This design was run with a modified .lib file in place of the original IHP SG13G2 PDK's. Gate delays, capacitances and power were changed (see the excerpt below), so these are not the results of the original IHP SG13G2. The PDK's .lef, .gds and wire RC files are unchanged.

`src/rtl/pipeline_hazard_unit.sv`:
```
// Forwarding and load-use interlock unit at the ID stage, tracking EX/MEM destination tags.
// Optional HAZARD_PERF_EN adds saturating stall/forward event counters.
module pipeline_hazard_unit #(
    parameter int AW           = 5,
    parameter int DW           = 64,
    parameter int NUM_SRC      = 2,
    parameter int ZERO_REG     = 31,
    parameter int FWD_MEM_LOAD = 1
) (
    input  logic                   clk,
    input  logic                   reset,
    input  logic                   id_valid,
    input  logic [NUM_SRC*AW-1:0]  id_src,
    input  logic [NUM_SRC-1:0]     id_src_used,
    input  logic [NUM_SRC*DW-1:0]  id_rdata,
    input  logic [AW-1:0]          id_rd,
    input  logic                   id_regwrite,
    input  logic                   id_is_load,
    input  logic [DW-1:0]          ex_result,
    input  logic [DW-1:0]          mem_result,
    input  logic                   flush,
    output logic                   stall,
    output logic                   bubble,
    output logic [NUM_SRC*2-1:0]   fwd_sel,
    output logic [NUM_SRC*DW-1:0]  fwd_data
`ifdef HAZARD_PERF_EN
    ,
    output logic [31:0]            perf_stall,
    output logic [31:0]            perf_fwd_ex,
    output logic [31:0]            perf_fwd_mem
`endif
);

    localparam logic [AW-1:0] ZERO_IDX       = AW'(ZERO_REG);
    localparam logic          MEM_LOAD_STALL = (FWD_MEM_LOAD == 0);

    logic          ex_v, mem_v;
    logic [AW-1:0] ex_rd, mem_rd;
    logic          ex_ld, mem_ld;

    logic [NUM_SRC-1:0] ex_match, mem_match;
    logic               any_fwd_ex, any_fwd_mem;

    always_comb begin
        ex_match  = '0;
        mem_match = '0;
        for (int i = 0; i < NUM_SRC; i++) begin
            ex_match[i]  = id_valid & id_src_used[i] & (id_src[i*AW +: AW] != ZERO_IDX)
                           & ex_v & (ex_rd == id_src[i*AW +: AW]);
            mem_match[i] = id_valid & id_src_used[i] & (id_src[i*AW +: AW] != ZERO_IDX)
                           & mem_v & (mem_rd == id_src[i*AW +: AW]);
        end
    end

    // A flushed instruction never interlocks; it is squashed regardless of hazards.
    always_comb begin
        stall  = ~flush & ((ex_ld & (|ex_match)) | (MEM_LOAD_STALL & mem_ld & (|mem_match)));
        bubble = stall | flush;
    end

    // EX beats MEM; a load still in EX has no data yet, so it falls through (and stalls).
    always_comb begin
        fwd_sel     = '0;
        fwd_data    = id_rdata;
        any_fwd_ex  = 1'b0;
        any_fwd_mem = 1'b0;
        for (int i = 0; i < NUM_SRC; i++) begin
            if (ex_match[i] && !ex_ld) begin
                fwd_sel[i*2 +: 2]   = 2'b01;
                fwd_data[i*DW +: DW] = ex_result;
                any_fwd_ex          = 1'b1;
            end else if (mem_match[i]) begin
                fwd_sel[i*2 +: 2]   = 2'b10;
                fwd_data[i*DW +: DW] = mem_result;
                any_fwd_mem         = 1'b1;
            end
        end
    end

    // ---- ID -> EX -> MEM tag pipeline: valids are reset, tag payload is not ----
    always_ff @(posedge clk or negedge reset) begin
        if (!reset) begin
            ex_v  <= 1'b0;
            mem_v <= 1'b0;
        end else begin
            ex_v  <= id_valid & id_regwrite & ~stall & ~flush;
            mem_v <= ex_v;
        end
    end

    always_ff @(posedge clk) begin
        ex_rd  <= id_rd;
        ex_ld  <= id_is_load;
        mem_rd <= ex_rd;
        mem_ld <= ex_ld;
    end

`ifdef HAZARD_PERF_EN
    function automatic logic [31:0] sat_inc(input logic [31:0] cnt, input logic en);
        if (en && cnt != 32'hFFFF_FFFF)
            return cnt + 32'd1;
        return cnt;
    endfunction

    logic id_active;
    assign id_active = id_valid & ~stall & ~flush;

    always_ff @(posedge clk or negedge reset) begin
        if (!reset) begin
            perf_stall   <= '0;
            perf_fwd_ex  <= '0;
            perf_fwd_mem <= '0;
        end else begin
            perf_stall   <= sat_inc(perf_stall, stall);
            perf_fwd_ex  <= sat_inc(perf_fwd_ex, id_active & any_fwd_ex);
            perf_fwd_mem <= sat_inc(perf_fwd_mem, id_active & any_fwd_mem);
        end
    end
`endif

endmodule

```
`config.mk`:
```
export PLATFORM = ihp-sg13g2
export DESIGN_NAME = pipeline_hazard_unit
export DESIGN_NICKNAME = d
export VERILOG_FILES = /design/src/rtl/pipeline_hazard_unit.sv
export SDC_FILE = /design/constraint.sdc
export NUM_CORES = 1
export LEC_CHECK = 0
export BUFFER_PORTS_ARGS = -buffer_cell sg13g2_buf_4
export CORE_MARGIN = 20
export CORE_UTILIZATION = 39
export CTS_CLUSTER_SIZE = 5
export DETAILED_ROUTE_END_ITERATION = 7
export GPL_ROUTABILITY_DRIVEN = 0
export LIB_FILES = /design/modified/sg13g2_stdcell_typ_1p20V_25C.lib
export PLACE_DENSITY_LB_ADDON = 0.15
export SYNTH_ARGS = -nofsm -noshare
export SYNTH_HDL_FRONTEND = slang
export SYNTH_SLANG_ARGS = --single-unit
```
`constraint.sdc`:
```
create_clock -name clk -period 1 [get_ports clk]
set_clock_uncertainty 0.05 [all_clocks]
set_input_delay 0.05 -clock clk [delete_from_list [all_inputs] [get_ports clk]]
set_output_delay 0.05 -clock clk [all_outputs]
set_load 0.005 [all_outputs]
```
`ihp-sg13g2_excerpts/config.mk`:
```
# From ihp-sg13g2/config.mk (excerpt)
# A value set with ?= is a default, which the design's own settings replace.
export DONT_USE_CELLS += \
sg13g2_lgcp_1 \
sg13g2_sighold \
sg13g2_slgcp_1 \
sg13g2_dfrbp_2
export IO_PLACER_V ?= Metal2
export IO_PLACER_H ?= Metal3
export CORE_MARGIN ?= 17.5
export PLACE_DENSITY ?= 0.65
export MIN_ROUTING_LAYER    ?= Metal2
export MAX_ROUTING_LAYER    ?= Metal5
```
`ihp-sg13g2_excerpts/tech.lef`:
```
# From ihp-sg13g2/lef/sg13g2_tech.lef (excerpt)
LAYER Metal2
  TYPE ROUTING ;
  DIRECTION VERTICAL ;
  PITCH 0.48 ;
  WIDTH 0.20 ;
END Metal2
LAYER Metal3
  TYPE ROUTING ;
  DIRECTION HORIZONTAL ;
  PITCH 0.42 ;
  WIDTH 0.20 ;
END Metal3
LAYER Metal4
  TYPE ROUTING ;
  DIRECTION VERTICAL ;
  PITCH 0.48 ;
  WIDTH 0.20 ;
END Metal4
LAYER Metal5
  TYPE ROUTING ;
  DIRECTION HORIZONTAL ;
  PITCH 0.42 ;
  WIDTH 0.20 ;
END Metal5
# From ihp-sg13g2/lef/sg13g2_stdcell.lef (excerpt)
SITE CoreSite
  CLASS CORE ;
  SIZE 0.48 BY 3.78 ;
END CoreSite
```
`ihp-sg13g2_excerpts/setRC.tcl`:
```
# From ihp-sg13g2/setRC.tcl (excerpt)
# Resistance in kohm and capacitance in pF, per um of wire. Final timing uses extracted values instead.
set_layer_rc -layer Metal2 -resistance 2.53519E-03 -capacitance 1.69121E-04
set_layer_rc -layer Metal3 -resistance 1.54329E-03 -capacitance 1.82832E-04
set_layer_rc -layer Metal4 -resistance 6.31424E-04 -capacitance 1.66454E-04
set_layer_rc -layer Metal5 -resistance 6.84051E-04 -capacitance 8.57431E-05
set_wire_rc -signal -resistance 2.07259E-03 -capacitance 1.73072E-04
set_wire_rc -clock -resistance 2.48603E-03 -capacitance 1.44812E-04
```
`ihp-sg13g2_excerpts/modified/cells.lib`:
```
/* modified .lib: these are not the original PDK's values */
/* Excerpt of the modified library that the flow read. Cells: for some kinds of gate, the type with
   the most instances after synthesis of run 1. It also covers part of the worst setup path after
   layout of run 1. Some of that path's arcs have their delay table, with only the index points near
   the path's slews and loads. Further tables are examples, with their first few index points only.
   Everything else is left out. */
/* /design/modified/sg13g2_stdcell_typ_1p20V_25C.lib (modified) */
library (sg13g2_stdcell_typ_1p20V_25C) {
  delay_model : table_lookup;
  capacitive_load_unit (1,pf);
  leakage_power_unit : "1pW";
  time_unit : "1ns";
  voltage_unit : "1V";
  input_threshold_pct_fall : 50;
  input_threshold_pct_rise : 50;
  nom_voltage : 1.2;
  output_threshold_pct_fall : 50;
  output_threshold_pct_rise : 50;
  slew_lower_threshold_pct_fall : 20;
  slew_lower_threshold_pct_rise : 20;
  slew_upper_threshold_pct_fall : 80;
  slew_upper_threshold_pct_rise : 80;
  power_lut_template (POWER_7x7ds1) {
    variable_1 : input_transition_time;
    variable_2 : total_output_net_capacitance;
  }
  lu_table_template (TIMING_DELAY_7x7ds1) {
    variable_1 : input_net_transition;
    variable_2 : total_output_net_capacitance;
  }
  power_lut_template (passive_POWER_7x1ds1) {
    variable_1 : input_transition_time;
  }
  cell (sg13g2_and2_1) {
    area : 9.072;
    cell_leakage_power : 154.123;
    pin (X) {
      direction : "output";
      function : "(A*B)";
      max_capacitance : 0.3;
      timing () {
        related_pin : "A";
        timing_sense : positive_unate;
        timing_type : combinational;
        cell_rise (TIMING_DELAY_7x7ds1) {
          index_1 ("0.0186, 0.0966");
          index_2 ("0.001, 0.0234");
          values ( \
            "0.0643086, 0.13103", \
            "0.0955326, 0.163198" \
          );
        }
      }
    }
    pin (A) {
      direction : "input";
      capacitance : 0.00294937;
    }
    pin (B) {
      direction : "input";
      capacitance : 0.0029419;
    }
  }
  cell (sg13g2_buf_1) {
    area : 7.2576;
    pin (X) {
      direction : "output";
      function : "A";
      max_capacitance : 0.3;
      timing () {
        related_pin : "A";
        timing_sense : positive_unate;
        timing_type : combinational;
        cell_fall (TIMING_DELAY_7x7ds1) {
          index_1 ("0.0186, 0.0966");
          index_2 ("0.001, 0.0234");
          values ( \
            "0.029511, 0.060419", \
            "0.0478695, 0.0795962" \
          );
        }
      }
    }
    pin (A) {
      direction : "input";
      capacitance : 0.00319138;
    }
  }
  cell (sg13g2_buf_2) {
    area : 9.072;
    cell_leakage_power : 194.253;
    pin (X) {
      direction : "output";
      function : "A";
      max_capacitance : 0.6;
    }
    pin (A) {
      direction : "input";
      capacitance : 0.00369316;
    }
  }
  cell (sg13g2_buf_8) {
    area : 23.5872;
    pin (X) {
      direction : "output";
      function : "A";
      max_capacitance : 2.4;
      timing () {
        related_pin : "A";
        timing_sense : positive_unate;
        timing_type : combinational;
        cell_fall (TIMING_DELAY_7x7ds1) {
          index_1 ("0.0186, 0.0966, 0.174");
          index_2 ("0.001, 0.1872, 0.312");
          values ( \
            "0.0353028, 0.072007, 0.0920091", \
            "0.0561109, 0.0934926, 0.113528", \
            "0.0699647, 0.108558, 0.128602" \
          );
        }
      }
    }
    pin (A) {
      direction : "input";
      capacitance : 0.0120777;
    }
  }
  cell (sg13g2_dfrbpq_1) {
    area : 48.9888;
    cell_leakage_power : 587.093;
    pin (Q) {
      direction : "output";
      function : "IQ";
      max_capacitance : 0.3;
    }
    pin (CLK) {
      direction : "input";
      capacitance : 0.00393295;
      internal_power () {
        rise_power (passive_POWER_7x1ds1) {
          index_1 ("0.0186, 0.0966");
          values ( \
            "0.0086165, 0.00831519" \
          );
        }
      }
    }
    pin (D) {
      direction : "input";
      capacitance : 0.00201586;
    }
    pin (RESET_B) {
      direction : "input";
      capacitance : 0.00722306;
    }
    ff (IQ,IQN) {
      clear : "RESET_B'";
      clocked_on : "CLK";
      next_state : "D";
    }
  }
  cell (sg13g2_dfrbpq_2) {
    area : 50.8032;
    pin (Q) {
      direction : "output";
      function : "IQ";
      max_capacitance : 0.6;
      timing () {
        related_pin : "CLK";
        timing_sense : non_unate;
        timing_type : rising_edge;
        cell_rise (TIMING_DELAY_7x7ds1) {
          index_1 ("0.0186, 0.0966");
          index_2 ("0.001, 0.0468");
          values ( \
            "0.0887639, 0.1268", \
            "0.108665, 0.146696" \
          );
        }
      }
    }
    pin (CLK) {
      direction : "input";
      capacitance : 0.00394627;
    }
    pin (D) {
      direction : "input";
      capacitance : 0.00202106;
    }
    pin (RESET_B) {
      direction : "input";
      capacitance : 0.00728562;
    }
    ff (IQ,IQN) {
      clear : "RESET_B'";
      clocked_on : "CLK";
      next_state : "D";
    }
  }
  cell (sg13g2_inv_1) {
    area : 5.4432;
    cell_leakage_power : 80.6441;
    pin (Y) {
      direction : "output";
      function : "!(A)";
      max_capacitance : 0.3;
      timing () {
        related_pin : "A";
        timing_sense : negative_unate;
        timing_type : combinational;
        cell_rise (TIMING_DELAY_7x7ds1) {
          index_1 ("0.0186, 0.0966, 0.174");
          index_2 ("0.001, 0.0234, 0.039");
          values ( \
            "0.0162461, 0.0670686, 0.101228", \
            "0.0314684, 0.100629, 0.13615", \
            "0.0390728, 0.127214, 0.166877" \
          );
        }
      }
    }
    pin (A) {
      direction : "input";
      capacitance : 0.00410045;
    }
  }
  cell (sg13g2_mux2_1) {
    area : 18.144;
    cell_leakage_power : 357.192;
    pin (X) {
      direction : "output";
      function : "(!S*A0)+(S*A1)";
      max_capacitance : 0.3;
      timing () {
        related_pin : "A0";
        timing_sense : positive_unate;
        timing_type : combinational;
        cell_rise (TIMING_DELAY_7x7ds1) {
          index_1 ("0.0186, 0.0966");
          index_2 ("0.001, 0.0234, 0.039");
          values ( \
            "0.0590995, 0.111927, 0.145133", \
            "0.0856657, 0.138743, 0.172021" \
          );
        }
      }
      internal_power () {
        related_pin : "S";
        rise_power (POWER_7x7ds1) {
          index_1 ("0.0186, 0.0966, 0.174");
          index_2 ("0.001, 0.0234");
          values ( \
            "0.00571837, 0.00595814", \
            "0.00566082, 0.00588844", \
            "0.00564116, 0.00582418" \
          );
        }
      }
    }
    pin (A0) {
      direction : "input";
      capacitance : 0.00275274;
    }
    pin (A1) {
      direction : "input";
      capacitance : 0.00285576;
    }
    pin (S) {
      direction : "input";
      capacitance : 0.00499981;
    }
  }
  cell (sg13g2_nand4_1) {
    area : 10.8864;
    cell_leakage_power : 141.021;
    pin (Y) {
      direction : "output";
      function : "!(A*B*C*D)";
      max_capacitance : 0.3;
      timing () {
        related_pin : "B";
        timing_sense : negative_unate;
        timing_type : combinational;
        cell_fall (TIMING_DELAY_7x7ds1) {
          index_1 ("0.0186, 0.0966");
          index_2 ("0.001, 0.0234");
          values ( \
            "0.0662376, 0.231754", \
            "0.0903072, 0.261539" \
          );
        }
      }
    }
    pin (A) {
      direction : "input";
      capacitance : 0.00304329;
    }
    pin (B) {
      direction : "input";
      capacitance : 0.00319096;
    }
    pin (C) {
      direction : "input";
      capacitance : 0.00321081;
    }
    pin (D) {
      direction : "input";
      capacitance : 0.0031793;
    }
  }
  cell (sg13g2_nor4_1) {
    area : 10.8864;
    cell_leakage_power : 133.681;
    pin (Y) {
      direction : "output";
      function : "!(A+B+C+D)";
      max_capacitance : 0.3;
      timing () {
        related_pin : "A";
        timing_sense : negative_unate;
        timing_type : combinational;
        cell_rise (TIMING_DELAY_7x7ds1) {
          index_1 ("0.0186, 0.0966");
          index_2 ("0.001, 0.0234");
          values ( \
            "0.0625698, 0.206605", \
            "0.0762269, 0.220683" \
          );
        }
      }
    }
    pin (A) {
      direction : "input";
      capacitance : 0.00319582;
    }
    pin (B) {
      direction : "input";
      capacitance : 0.00321321;
    }
    pin (C) {
      direction : "input";
      capacitance : 0.00318039;
    }
    pin (D) {
      direction : "input";
      capacitance : 0.00303087;
    }
  }
  cell (sg13g2_o21ai_1) {
    area : 9.072;
    cell_leakage_power : 252.014;
    pin (Y) {
      direction : "output";
      function : "!((A1+A2)*B1)";
      max_capacitance : 0.3;
      timing () {
        related_pin : "A1";
        timing_sense : negative_unate;
        timing_type : combinational;
        cell_rise (TIMING_DELAY_7x7ds1) {
          index_1 ("0.0186, 0.0966");
          index_2 ("0.001, 0.0234, 0.039");
          values ( \
            "0.0380997, 0.127467, 0.188661", \
            "0.0543485, 0.145938, 0.207293" \
          );
        }
      }
    }
    pin (A1) {
      direction : "input";
      capacitance : 0.00448416;
    }
    pin (A2) {
      direction : "input";
      capacitance : 0.004443;
    }
    pin (B1) {
      direction : "input";
      capacitance : 0.00426881;
    }
  }
  cell (sg13g2_or4_1) {
    area : 14.5152;
    cell_leakage_power : 234.566;
    pin (X) {
      direction : "output";
      function : "(A+B+C+D)";
      max_capacitance : 0.3;
      timing () {
        related_pin : "D";
        timing_sense : positive_unate;
        timing_type : combinational;
        cell_fall (TIMING_DELAY_7x7ds1) {
          index_1 ("0.0966, 0.174");
          index_2 ("0.001, 0.0234");
          values ( \
            "0.15325, 0.23336", \
            "0.175304, 0.255781" \
          );
        }
      }
    }
    pin (A) {
      direction : "input";
      capacitance : 0.00344184;
    }
    pin (B) {
      direction : "input";
      capacitance : 0.00332121;
    }
    pin (C) {
      direction : "input";
      capacitance : 0.00327764;
    }
    pin (D) {
      direction : "input";
      capacitance : 0.00316845;
    }
  }
  cell (sg13g2_tiehi) {
    area : 7.2576;
    cell_leakage_power : 79.5506;
    pin (L_HI) {
      direction : "output";
      function : "1";
    }
  }
  cell (sg13g2_xnor2_1) {
    area : 14.5152;
    cell_leakage_power : 216.191;
    pin (Y) {
      direction : "output";
      function : "!(A^B)";
      max_capacitance : 0.3;
      timing () {
        related_pin : "A";
        timing_sense : non_unate;
        timing_type : combinational;
        cell_rise (TIMING_DELAY_7x7ds1) {
          index_1 ("0.0186, 0.0966");
          index_2 ("0.001, 0.0234");
          values ( \
            "0.0402531, 0.137947", \
            "0.060634, 0.161751" \
          );
        }
      }
      internal_power () {
        related_pin : "B";
        rise_power (POWER_7x7ds1) {
          index_1 ("0.0186, 0.0966");
          index_2 ("0.001, 0.0234, 0.039");
          values ( \
            "0.00596599, 0.0059412, 0.00580585", \
            "0.0057131, 0.00583134, 0.00580261" \
          );
        }
      }
    }
    pin (A) {
      direction : "input";
      capacitance : 0.00640884;
    }
    pin (B) {
      direction : "input";
      capacitance : 0.00580067;
    }
  }
}
```
Results with the modified .lib:
* Yosys cells after proc, flatten, opt, wreduce, memory -nomap -nowiden
Cells that the tools add are included.
** Operators by class
- Equal/unequal tests :: 6
- Muxes and demuxes :: 8
- Bitwise gates (word level) :: 20
- Reduce and logical (&&, ||, !) cells :: 4
** Operators by type and width (number)
- $mux 64 :: 4
- $eq 5x5->1 :: 4
- $and 1x1->1 :: 17
- $ne 5x5->1 const B :: 2
- $mux 2 :: 4
- $logic_and 1x1->1 :: 2
- $not 1->1 :: 2
- $reduce_or 2->1 :: 1
- $logic_not 1->1 :: 1
- $or 1x1->1 :: 1
** Storage, ports and cells
- Bits in registers :: 13

* Logic depth before layout (Yosys ltp)
Gate-level depths: netlist of run 1.
- Word-level depth :: 10
- Depth in mapped cells :: 7

* Worst setup path before layout of run 1
Ideal clock, no wire load.
- Path type :: register -> output
- Start :: register mem_rd[2]
- End :: output fwd_data[100]
- Arrival time :: 0.749 ns
- Setup slack :: 0.151 ns
- Cell stages (with the launch flop) :: 8
- Path buffers :: 2
- Path through :: dfrbpq_1 > xnor2_1 > nand4_1 > or4_1 > buf_4 > buf_4 > mux2_1 > mux2_1
** On the way
- Cells in the longest elaborated chain, start to end :: 4
** Ends and longest elaborated chain
- from (decl) :: line 38 : logic [AW-1:0] ex_rd, mem_rd;
- from (signal assigned) :: line 94 : mem_rd <= ex_rd;
- $eq 5x5->1 :: line 51 : & mem_v & (mem_rd == id_src[i*AW +: AW]);
- $and 1x1->1 :: line 51
- $mux 64 :: line 72 : end else if (mem_match[i]) begin
- $mux 64 :: line 68 : if (ex_match[i] && !ex_ld) begin
- to (decl) :: line 25 : output logic [NUM_SRC*DW-1:0] fwd_data
Every way passes these cells.

* Worst setup path after layout of run 1
- Start :: register mem_rd[1]
- End :: output fwd_data[88]
The elaborated chain is that of the path after synthesis.

* Cells and area after synthesis of run 1, for the excerpt's cell types
** Instances and area
- mux2_1 :: number 256, area of all instances 4644.9 µm²
- xnor2_1 :: number 18, area of all instances 261.3 µm²
- dfrbpq_1 :: number 13, area of all instances 636.9 µm²
- buf_2 :: number 13, area of all instances 117.9 µm²
- buf_1 :: number 9, area of all instances 65.3 µm²
- nand4_1 :: number 4, area of all instances 43.5 µm²
- inv_1 :: number 4, area of all instances 21.8 µm²
- nor4_1 :: number 3, area of all instances 32.7 µm²
- and2_1 :: number 3, area of all instances 27.2 µm²
- o21ai_1 :: number 3, area of all instances 27.2 µm²
- or4_1 :: number 1, area of all instances 14.5 µm²
- tiehi :: number 1, area of all instances 7.3 µm²
- types not in the excerpt (9) :: number 22, area of all instances 239.5 µm²
- total :: number 350, area of all instances 6139.9 µm²

* Worst setup path after layout of run 1, arc by arc
Extracted parasitics: loads include the wires, and delays are computed at the effective capacitance, not at the whole load.
** Launch
- Path type :: register -> output
- Launch clock arrival :: 0.1072 ns
** Arc by arc
- dfrbpq_2 :: arc CLK->Q, transitions rise->rise, wire delay to the input 0.0000 ns, input transition 0.0366 ns, load 0.0167 pF, arc delay 0.1064 ns, output arrival 0.2136 ns
- xnor2_1 :: arc A->Y, transitions rise->rise, wire delay to the input 0.0001 ns, input transition 0.0248 ns, load 0.0117 pF, arc delay 0.0886 ns, output arrival 0.3023 ns
- nand4_1 :: arc B->Y, transitions rise->fall, wire delay to the input 0.0002 ns, input transition 0.0900 ns, load 0.0064 pF, arc delay 0.1294 ns, output arrival 0.4318 ns
- or4_1 :: arc D->X, transitions fall->fall, wire delay to the input 0.0001 ns, input transition 0.1029 ns, load 0.0140 pF, arc delay 0.2016 ns, output arrival 0.6335 ns
- buf_1 :: arc A->X, transitions fall->fall, wire delay to the input 0.0002 ns, input transition 0.0711 ns, load 0.0146 pF, arc delay 0.0608 ns, output arrival 0.6945 ns
- buf_8 :: arc A->X, transitions fall->fall, wire delay to the input 0.0002 ns, input transition 0.0306 ns, load 0.0684 pF, arc delay 0.0507 ns, output arrival 0.7454 ns
- buf_8 :: arc A->X, transitions fall->fall, wire delay to the input 0.0019 ns, input transition 0.0230 ns, load 0.0735 pF, arc delay 0.0490 ns, output arrival 0.7963 ns
- mux2_1 :: arc S->X, transitions fall->rise, wire delay to the input 0.0038 ns, input transition 0.0250 ns, load 0.0147 pF, arc delay 0.1220 ns, output arrival 0.9221 ns
- mux2_1 :: arc A0->X, transitions rise->rise, wire delay to the input 0.0003 ns, input transition 0.0558 ns, load 0.0105 pF, arc delay 0.0942 ns, output arrival 1.0166 ns
- buf_4 :: arc A->X, transitions rise->rise, wire delay to the input 0.0002 ns, input transition 0.0439 ns, load 0.0122 pF, arc delay 0.0523 ns, output arrival 1.0691 ns
** End of the path
- Arrival time :: 1.0694 ns
- Required time :: 0.9000 ns
- Setup slack :: -0.1694 ns

Results with the modified .lib:
==> results of run 1 <==
==> through the flow <==
stage               TNS, ps  worst slack, ps  hold slack, ps  cell area (sq um)
detailed placement     -272            -34.0            49.7              12400
global placement      -38.5            -7.66            49.6              12400
global route         -21390             -216            26.7              13900
floorplan                 0              151            17.1               6210
finish               -16180             -169            28.1              13900
CTS                   -6180            -74.2            19.3              13700
==> metal layers <==
metal	vias to the layer above	share of wire
Metal1	2311	-
Metal4	0	0.085
Metal2	2734	0.52
Metal3	373	0.40
Metal5	-	0
==> worst max-delay path by stage <==
stage / start / to / depth (start not counted)
after floorplan: mem_rd[2] / fwd_data[100] / 7
after global placement: ex_rd[0] / fwd_data[20] / 8
after detailed placement: ex_rd[0] / fwd_data[1] / 8
after CTS: mem_rd[1] / fwd_data[79] / 9
after global routing: mem_rd[0] / fwd_data[39] / 9
final: mem_rd[1] / fwd_data[88] / 9
==> registers in the layout, summed over array words and instances, names as in the netlist <==
name and cells:
mem_v 1, ex_rd 5, ex_ld 1, mem_rd 5, ex_v 1
==> power groups by stage <==
stage	clock [mW]	combinational, mW	sequential (mW)
3_5_place_dp	0	1.09	0.575
4_1_cts	0.234	1.14	0.573
3_3_place_gp	0	1.05	0.574
5_1_grt	0.273	1.30	0.578
6_report	0.262	1.24	0.577
2_1_floorplan	0	0.274	0.572
==> kinds of logic after synthesis <==
group	after synthesis	synth area share
AOI/OAI and AO/OA	3	0.00443
DFF	13	0.104
muxes	256	0.757
xor gates and xnor gates	20	0.0473
other	1	0.00118
buffers and inverters	32	0.0476
and+or+nand+nor	25	0.0393
==> what timing repair did <==
action	4_1_cts	5_1_grt
pin swaps	12	10
hold endpoints to repair	8	0
hold buffers	7	0
gates resized for setup	105	44
setup endpoints to repair	128	133
setup buffers	41	18
==> cell type report <==
class	count	area, sq um	area share
sequential	13	648	0.0465
tie	11	79.8	0.00574
timing repair buffer	511	7870	0.566
clock inverter	1	5.44	0.000391
inverter	4	21.8	0.00156
clock buffer	3	43.5	0.00313
multi-input combinational	304	5250	0.377
==> cells in the final DEF (no fill, tap or decap) <==
master	instances
buf_8	28
nand4_1	4
dfrbpq_2	6
nand2b_1	1
xor2_1	2
and4_1	1
or4_1	1
buf_2	17
nor2_1	2
dfrbpq_1	7
inv_1	5
nor2b_2	2
dlygate4sd3_1	7
mux2_1	256
nor2b_1	1
nor3_2	2
tiehi	11
buf_1	21
nand2_1	3
nor4_2	2
nor4_1	1
buf_4	427
buf_16	14
nand3_1	2
and2_1	3
o21ai_1	3
xnor2_1	18
==> results.cfg, run 1 <==
[layout]
antenna-diode-count = 0
finish.cell_count_without_fillers = 847
areaGrowthSynthToFinish_pct = 127
final_core_util = 0.918
fill_cells = 331
ratio_of_cells_with_drive_above_1_in_the_final_layout = 0.588
final_net_count = 1127

[global_routing]
grt_util_metal3 = 0.240
global_route.usage.metal4 = 0.0134
first_global_vias = 5159
grt_max_degree = 9
grt_first_pass_wirelength_mm = 47.4
globalRoutemetal2Util = 0.422
grt-busiest-layer = Metal2
globalRoute.totalOverflow = 0
grt_antenna_before_repair = 0
globalRouteTotalUtil = 0.163

[die]
die_area_sq_um = 27400
design.core.area_sq_um = 15200
top_level_ports = 413
initial_utilization = 0.405
dieHeight_um = 165
tapCellCount = 0
row_count = 32
chipWidth_um = 165

[setup_path]
critPathLaunchType = flop
cp_max_fo = 8
r2r_cells = 10
worst_ep_arrival_time_ps = 1070
crit-reg2reg-capture = ex_v
cp.required_ps = 900
max_stage_delay_ps = 200
worst-path-buf-inv = 4
reg2reg_slack_ps = 100
timing.critical_path.max_delay_family = simple AND/OR/NAND/NOR gates
timing.critical_path.slowest_stage_cell = or4_1
worst_setup_end_kind = primary output
critical_path.reg2reg.startpoint = ex_rd[0]
cp_cell_sequence = xnor2_1, nand4_1, or4_1, buf_1, buf_8, buf_8, mux2_1, mux2_1, buf_4
critPathKind = flop to primary output

[clock_network]
cts.htree.levels = 1
clock_network_latency_to_the_later_pin_of_the_worst_skew_pair_ps = 110
number_of_buffers_added_by_the_clock_tree_synthesis_step = 3
cts_root_buffer = buf_4
clock_sink_count = 13
cts.path.max_buffers = 2
clk_transition_reported_paths_ps = 40
cts_tree = done

[power_and_ir_drop]
power.density_cell_area_nw_per_um2 = 149
internal_power_mw = 1.34
combinationalPowerShare = 0.596
power.total_mw = 2.08
p_leak_nw = 357
switching_power_mw = 0.733
irDropWorstVdd_mv = 2.63
pwr-share-seq = 0.278
relative_contribution_of_the_clock_network_to_total_power = 0.126
p_sw_frac = 0.353

[run_status]
outcome = finished, violations left
violated_checks = negative setup slack

[yosys]
netlist_instances = 350
synth-seq-area-share = 0.104
cell_types_occupying_the_most_area_after_synthesis = mux2_1 (76%), dfrbpq_1 (10%), xnor2_1 (4.3%)
synth_ff_type = dfrbpq_1
synth_top_area_cell = mux2_1
synthTopCellsByCount = mux2_1 (256), xnor2_1 (18), buf_2 (13), dfrbpq_1 (13), buf_1 (9)
synth.lib_cells_used.distinct = 21
syn_area_sq_um = 6140
synthDominantCellAreaShare = 0.757
ys_warn_count = 1
synth_most_common_cell = mux2_1
syn_avg_cell_area_sq_um = 17.5
number_of_synthesized_register_bits = 13

[flow_run]
timing.max_cap.violations = 0

[worst_hold_path]
hold-path-cell-count = 2
min_from = id_valid
endpoint_of_the_worst_hold_path = ex_v
hold_path.class = input pin to flop

[route]
metal3WireLength_mm = 15.7
postRouteWirelength_mm = 39.5
drt.antenna.violating_nets = 0
detail_route.wirelength.metal2_mm = 20.4
drt-wirelength-per-cell_um = 46.6
initialDrtViolationCount = 429
metal4_wirelength_mm = 3.35
drc_errors = 0
total_via_count_after_detailed_routing = 5418
detail_route.vias_per_cell = 6.40
drt-pass1-iter-count = 4

[sta]
max_slew.worst_pin.slew_ps = 195
rsz0062_at_grt = true
slew_violations = 0
finalSetupViolations = 132
hold_viol = 0
timing.slew.headroom = 0.922
post-route-period-util = 1.17
fin_crit_ps = 1170
fanout_violations = 0
fmaxAchievable_mhz = 855
final.setup.worst_slack_ps = -169

[place]
detailedPlacementHpwl_mm = 28.4
portBuffers = 412
place.detailed.instances = 798
Power figures use the tool's default switching activity.
==> run 2, diff against run 1 <==
--- a/config.mk
+++ b/config.mk
@@ -5,7 +5,7 @@
 export SDC_FILE = /design/constraint.sdc
 export NUM_CORES = 1
 export LEC_CHECK = 0
-export BUFFER_PORTS_ARGS = -buffer_cell sg13g2_buf_4
+export BUFFER_PORTS_ARGS = -buffer_cell sg13g2_buf_2
 export CORE_MARGIN = 20
 export CORE_UTILIZATION = 39
 export CTS_CLUSTER_SIZE = 5
Results with the modified .lib:
==> run 2 against run 1 <==
Effect of this change:
- the run still ends with negative setup slack unresolved
- wire length fell by 25%
- sequential cell count did not move
- register-to-register slack improved by 170 ps
- critical path depth did not move
- global-route usage fell by 3.1 points
- hold slack got worse by 3.7 ps
- final cell count fell by 1.2%
- core utilization fell by 16 points
- design area fell by 18%
- critical path type unchanged
- highest routed layer is now Metal5
==> results.cfg, run 2 (synthesis gave the netlist of run 1 again) <==
[global_routing]
globalRoute.totalOverflow = 0
globalRouteTotalUtil = 0.132
grt_first_pass_wirelength_mm = 39.7
grt_antenna_before_repair = 0
grt_max_degree = 9
first_global_vias = 4841

[power_and_ir_drop]
power.total_mw = 1.69
power.density_cell_area_nw_per_um2 = 147
irDropWorstVdd_mv = 3.24
p_leak_nw = 455

[sta]
fin_crit_ps = 1080
slew_violations = 0
fmaxAchievable_mhz = 930
rsz0062_at_grt = true
max_slew.worst_pin.slew_ps = 157
fanout_violations = 0
post_route_worst_hold_slack_ps = 24.4
hold_viol = 0
final.setup.worst_slack_ps = -75.2
timing.slew.headroom = 0.937
finalSetupViolations = 121
post-route-period-util = 1.08
fin_tns_setup_ps = -4530

[die]
row_count = 32
initial_utilization = 0.405
top_level_ports = 413
tapCellCount = 0
chipWidth_um = 165
dieHeight_um = 165
die_area_sq_um = 27400
design.core.area_sq_um = 15200

[setup_path]
cp.required_ps = 900
max_stage_delay_ps = 180
worst-path-buf-inv = 4
cp_cell_sequence = xnor2_1, nand4_1, or4_1, buf_4, buf_8, buf_8, mux2_1, mux2_1, buf_2
critPathLaunchType = flop
timing.critical_path.max_delay_family = simple AND/OR/NAND/NOR gates
critPathKind = flop to primary output
worst_setup_end_kind = primary output
cp_max_fo = 5
worst_ep_arrival_time_ps = 980
timing.critical_path.slowest_stage_cell = or4_1

[place]
detailedPlacementHpwl_mm = 26.0
portBuffers = 412

[clock_network]
cts_root_buffer = buf_4
clock_network_latency_to_the_later_pin_of_the_worst_skew_pair_ps = 100
clock_sink_count = 13
cts_tree = done
cts.path.max_buffers = 2
cts.htree.levels = 1
clk_transition_reported_paths_ps = 30
number_of_buffers_added_by_the_clock_tree_synthesis_step = 3

[layout]
ratio_of_cells_with_drive_above_1_in_the_final_layout = 0.579
layout.cells.most_common = buf_2
highest_count_cells_in_the_layout_ignoring_fill_and_taps = buf_2 (426), mux2_1 (256), buf_1 (25)
fill_cells = 649
final_net_count = 1117
antenna-diode-count = 0
areaGrowthSynthToFinish_pct = 86.8
top_regs = ex_rd x5, mem_rd x5

[route]
postRouteWirelength_mm = 29.6
drt.antenna.violating_nets = 0
total_via_count_after_detailed_routing = 4529
drt-pass1-iter-count = 4
drc_errors = 0
initialDrtViolationCount = 196
detail_route.vias_per_cell = 5.41
drt-wirelength-per-cell_um = 35.4

[run_status]
outcome = finished, violations left
violated_checks = negative setup slack

[worst_hold_path]
hold_path.class = input pin to flop

[flow_run]
timing.max_cap.violations = 0
==> run 2: cell types whose count changed in the layout (fill, tap and decap cells not counted) <==
cell      previous run  this run
buf_2               17       426
buf_4              427        12
buf_1               21        25
dfrbpq_1             7         6
dfrbpq_2             6         7
buf_8               28        19
buf_16              14        15
==> run 2: report_power, final <==
part | switching [mW] | internal [mW] | total, mW
Sequential | 0.0139 | 0.562 | 0.576
Combinational | 0.423 | 0.466 | 0.888
Clock | 0.144 | 0.0782 | 0.222
Total | 0.580 | 1.11 | 1.69
==> run 2: through the flow <==
stage | setup WS [ps] | area (sq um) | cells | utilization
after floorplan | 151 | 6210 | 360 | -
after global placement | 0.909 | 10300 | 799 | 0.678
after detailed placement | -78.5 | 10300 | 800 | 0.679
after CTS | -68.3 | 11100 | 834 | 0.731
after global routing | -121 | 11500 | 837 | 0.757
final | -75.2 | 11500 | 837 | 0.757
==> run 2: what timing repair did <==
| item | 4_1_cts | 5_1_grt |
|---|---|---|
| hold buffers | 7 | 0 |
| gates resized for setup | 61 | 35 |
| endpoints found under the hold margin | 8 | 0 |
| setup buffers | 23 | 8 |
| pin swaps | 8 | 3 |
| setup endpoints to repair | 128 | 130 |
==> run 2: final timing paths <==
check	end	slack (ps)	startpoint	cells after the start
max reg2reg	ex_v	270	ex_rd[0]	7
min	ex_v	20	id_valid	2
max	fwd_data[99]	-80	mem_rd[4]	9
max in group asynchronous	ex_v	690	reset	2
min reg2reg	mem_v	70	ex_v	0
min in group asynchronous	mem_v	200	reset	2
==> run 2: layer usage <==
| layer | share of wire | wire length (um) | track usage |
|---|---|---|---|
| Metal2 | 0.55 | 16200 | 0.337 |
| Metal4 | 0.022 | 659 | 0.00403 |
| Metal5 | 0.00020 | 6 | 0 |
| Metal3 | 0.43 | 12800 | 0.204 |
==> run 2: final cells by class <==
| class | count | area, sq um | area share |
|---|---|---|---|
| clock buffers | 3 | 43.5 | 0.00380 |
| clock inverters | 1 | 5.44 | 0.000475 |
| inverters | 4 | 21.8 | 0.00190 |
| multi-input cells | 304 | 5250 | 0.458 |
| flip-flops and latches | 13 | 650 | 0.0566 |
| tie cells | 11 | 79.8 | 0.00696 |
| repair buffers | 501 | 5420 | 0.473 |
==> run 3, diff against run 2 <==
--- a/config.mk
+++ b/config.mk
@@ -6,7 +6,6 @@
 export NUM_CORES = 1
 export LEC_CHECK = 0
 export BUFFER_PORTS_ARGS = -buffer_cell sg13g2_buf_2
-export CORE_MARGIN = 20
 export CORE_UTILIZATION = 39
 export CTS_CLUSTER_SIZE = 5
 export DETAILED_ROUTE_END_ITERATION = 7
Results with the modified .lib:
==> run 3 against run 2 <==
Effect of this change:
- power decreased by 0.35%
- largest power group unchanged
- clock power about the same
- critical path depth increased by 2
- design area decreased by 3.2%
- highest routed layer is now Metal4
- die area decreased by 6.0%
- sequential power about the same
- count of clock-buffer cells in the layout unchanged
- the run still ends with negative setup slack unresolved
- register-to-register slack got worse by 20 ps
- sequential cell count unchanged
- core utilization decreased by 2.2 points
- via count increased by 1.0%
- final cell count decreased by 0.60%
==> results.cfg, run 3 (synthesis gave the netlist of run 1 again) <==
[run_status]
outcome = finished, violations left
violated_checks = negative setup slack

[sta]
fanout_violations = 0
hold_viol = 0
fin_crit_ps = 1030
post_route_worst_hold_slack_ps = 22.8
post-route-period-util = 1.03
timing.slew.headroom = 0.925
slew_violations = 0
final.setup.worst_slack_ps = -33.6
rsz0062_at_grt = true
finalSetupViolations = 61
fmaxAchievable_mhz = 968
max_slew.worst_pin.slew_ps = 187
fin_tns_setup_ps = -686

[clock_network]
cts.htree.levels = 1
clk_transition_reported_paths_ps = 30
cts_tree = done
clock_sink_count = 13
clock_network_latency_to_the_later_pin_of_the_worst_skew_pair_ps = 100
number_of_buffers_added_by_the_clock_tree_synthesis_step = 3
cts.path.max_buffers = 2
cts_root_buffer = buf_4

[place]
place.detailed.instances = 798
place_worst_setup_slack_ps = -38.5
portBuffers = 412
post_dp_cell_area_sq_um = 10200
detailedPlacementHpwl_mm = 25.9

[global_routing]
grt_antenna_before_repair = 0
globalRouteTotalUtil = 0.143
globalRoute.totalOverflow = 0
first_global_vias = 4755
grt_max_degree = 9
grt_first_pass_wirelength_mm = 40.6

[layout]
finish.cell_count_without_fillers = 832
layout.cell_area.non_filler_sq_um = 11100
fill_cells = 686
seq_area_sq_um = 650
highest_count_cells_in_the_layout_ignoring_fill_and_taps = buf_2 (424), mux2_1 (256), buf_1 (24)
antenna-diode-count = 0
final_core_util = 0.735
areaGrowthSynthToFinish_pct = 80.7
multi_input_area_sq_um = 5250
final_net_count = 1112
top_regs = ex_rd x5, mem_rd x5
layout.cells.most_common = buf_2
ratio_of_cells_with_drive_above_1_in_the_final_layout = 0.578

[die]
dieHeight_um = 160
top_level_ports = 413
design.core.area_sq_um = 15100
row_count = 32
initial_utilization = 0.407
tapCellCount = 0
chipWidth_um = 160
die_area_sq_um = 25800

[route]
initialDrtViolationCount = 247
total_via_count_after_detailed_routing = 4576
drt.antenna.violating_nets = 0
postRouteWirelength_mm = 29.2
drt-wirelength-per-cell_um = 35.1
drt-pass1-iter-count = 4
detail_route.vias_per_cell = 5.50
drc_errors = 0

[setup_path]
r2r_cells = 8
critPathKind = flop to primary output
cp.required_ps = 900
worst_setup_end_kind = primary output
worst_ep_arrival_time_ps = 930
critPathLaunchType = flop
cp_max_fo = 8

[flow_run]
timing.max_cap.violations = 0

[worst_hold_path]
hold_path.class = input pin to flop
hold-path-cell-count = 2

[power_and_ir_drop]
power.total_mw = 1.68
power.density_cell_area_nw_per_um2 = 152
irDropWorstVdd_mv = 4.74
p_leak_nw = 467
-- run 3: timing repair --
| item | CTS | global route |
|---|---|---|
| hold buffers | 7 | 0 |
| pin swaps | 9 | 8 |
| setup buffers | 16 | 12 |
| gates cloned | 0 | 0 |
| endpoints found under the setup margin | 128 | 130 |
| endpoints found under the hold margin | 8 | 0 |
| resized for setup | 53 | 38 |
-- run 3: area by class of cell --
cell class | count | share of cell area
multi-input combinational | 304 | 0.473
timing repair buffer | 496 | 0.455
sequential | 13 | 0.0585
tie | 11 | 0.00720
clock buffer | 3 | 0.00392
inverter | 4 | 0.00196
clock inverter | 1 | 0.000491
-- run 3: metal layers --
metal | share of wire | wire (um) | track usage | up-vias
Metal1 | - | - | - | 2275
Metal2 | 0.54 | 15800 | 0.368 | 2175
Metal3 | 0.43 | 12600 | 0.219 | 126
Metal4 | 0.027 | 787 | 0.00123 | 0
Metal5 | 0 | 0 | 0 | -
-- run 3: final timing paths --
check	start	to	slack (ps)
min reg2reg	ex_v	mem_v	60
min in group asynchronous	reset	ex_v	200
max in group asynchronous	reset	mem_v	690
max reg2reg	ex_rd[0]	ex_v	250
max	ex_rd[0]	fwd_data[70]	-30
min	id_valid	ex_v	20
-- run 3: power breakdown --
| group | switching [mW] | internal (mW) |
|---|---|---|
| clock network | 0.142 | 0.0781 |
| logic | 0.418 | 0.468 |
| registers | 0.0123 | 0.562 |
| total | 0.572 | 1.11 |
-- run 3: critical path: stages, from the launching register on --
cell      delay, ps
dfrbpq_2        100
buf_2            40
xnor2_1          70
nand3_1          80
buf_2            60
nor3_2           60
nor2b_2          90
buf_8            60
buf_8            50
buf_16           40
mux2_1          130
buf_2            50
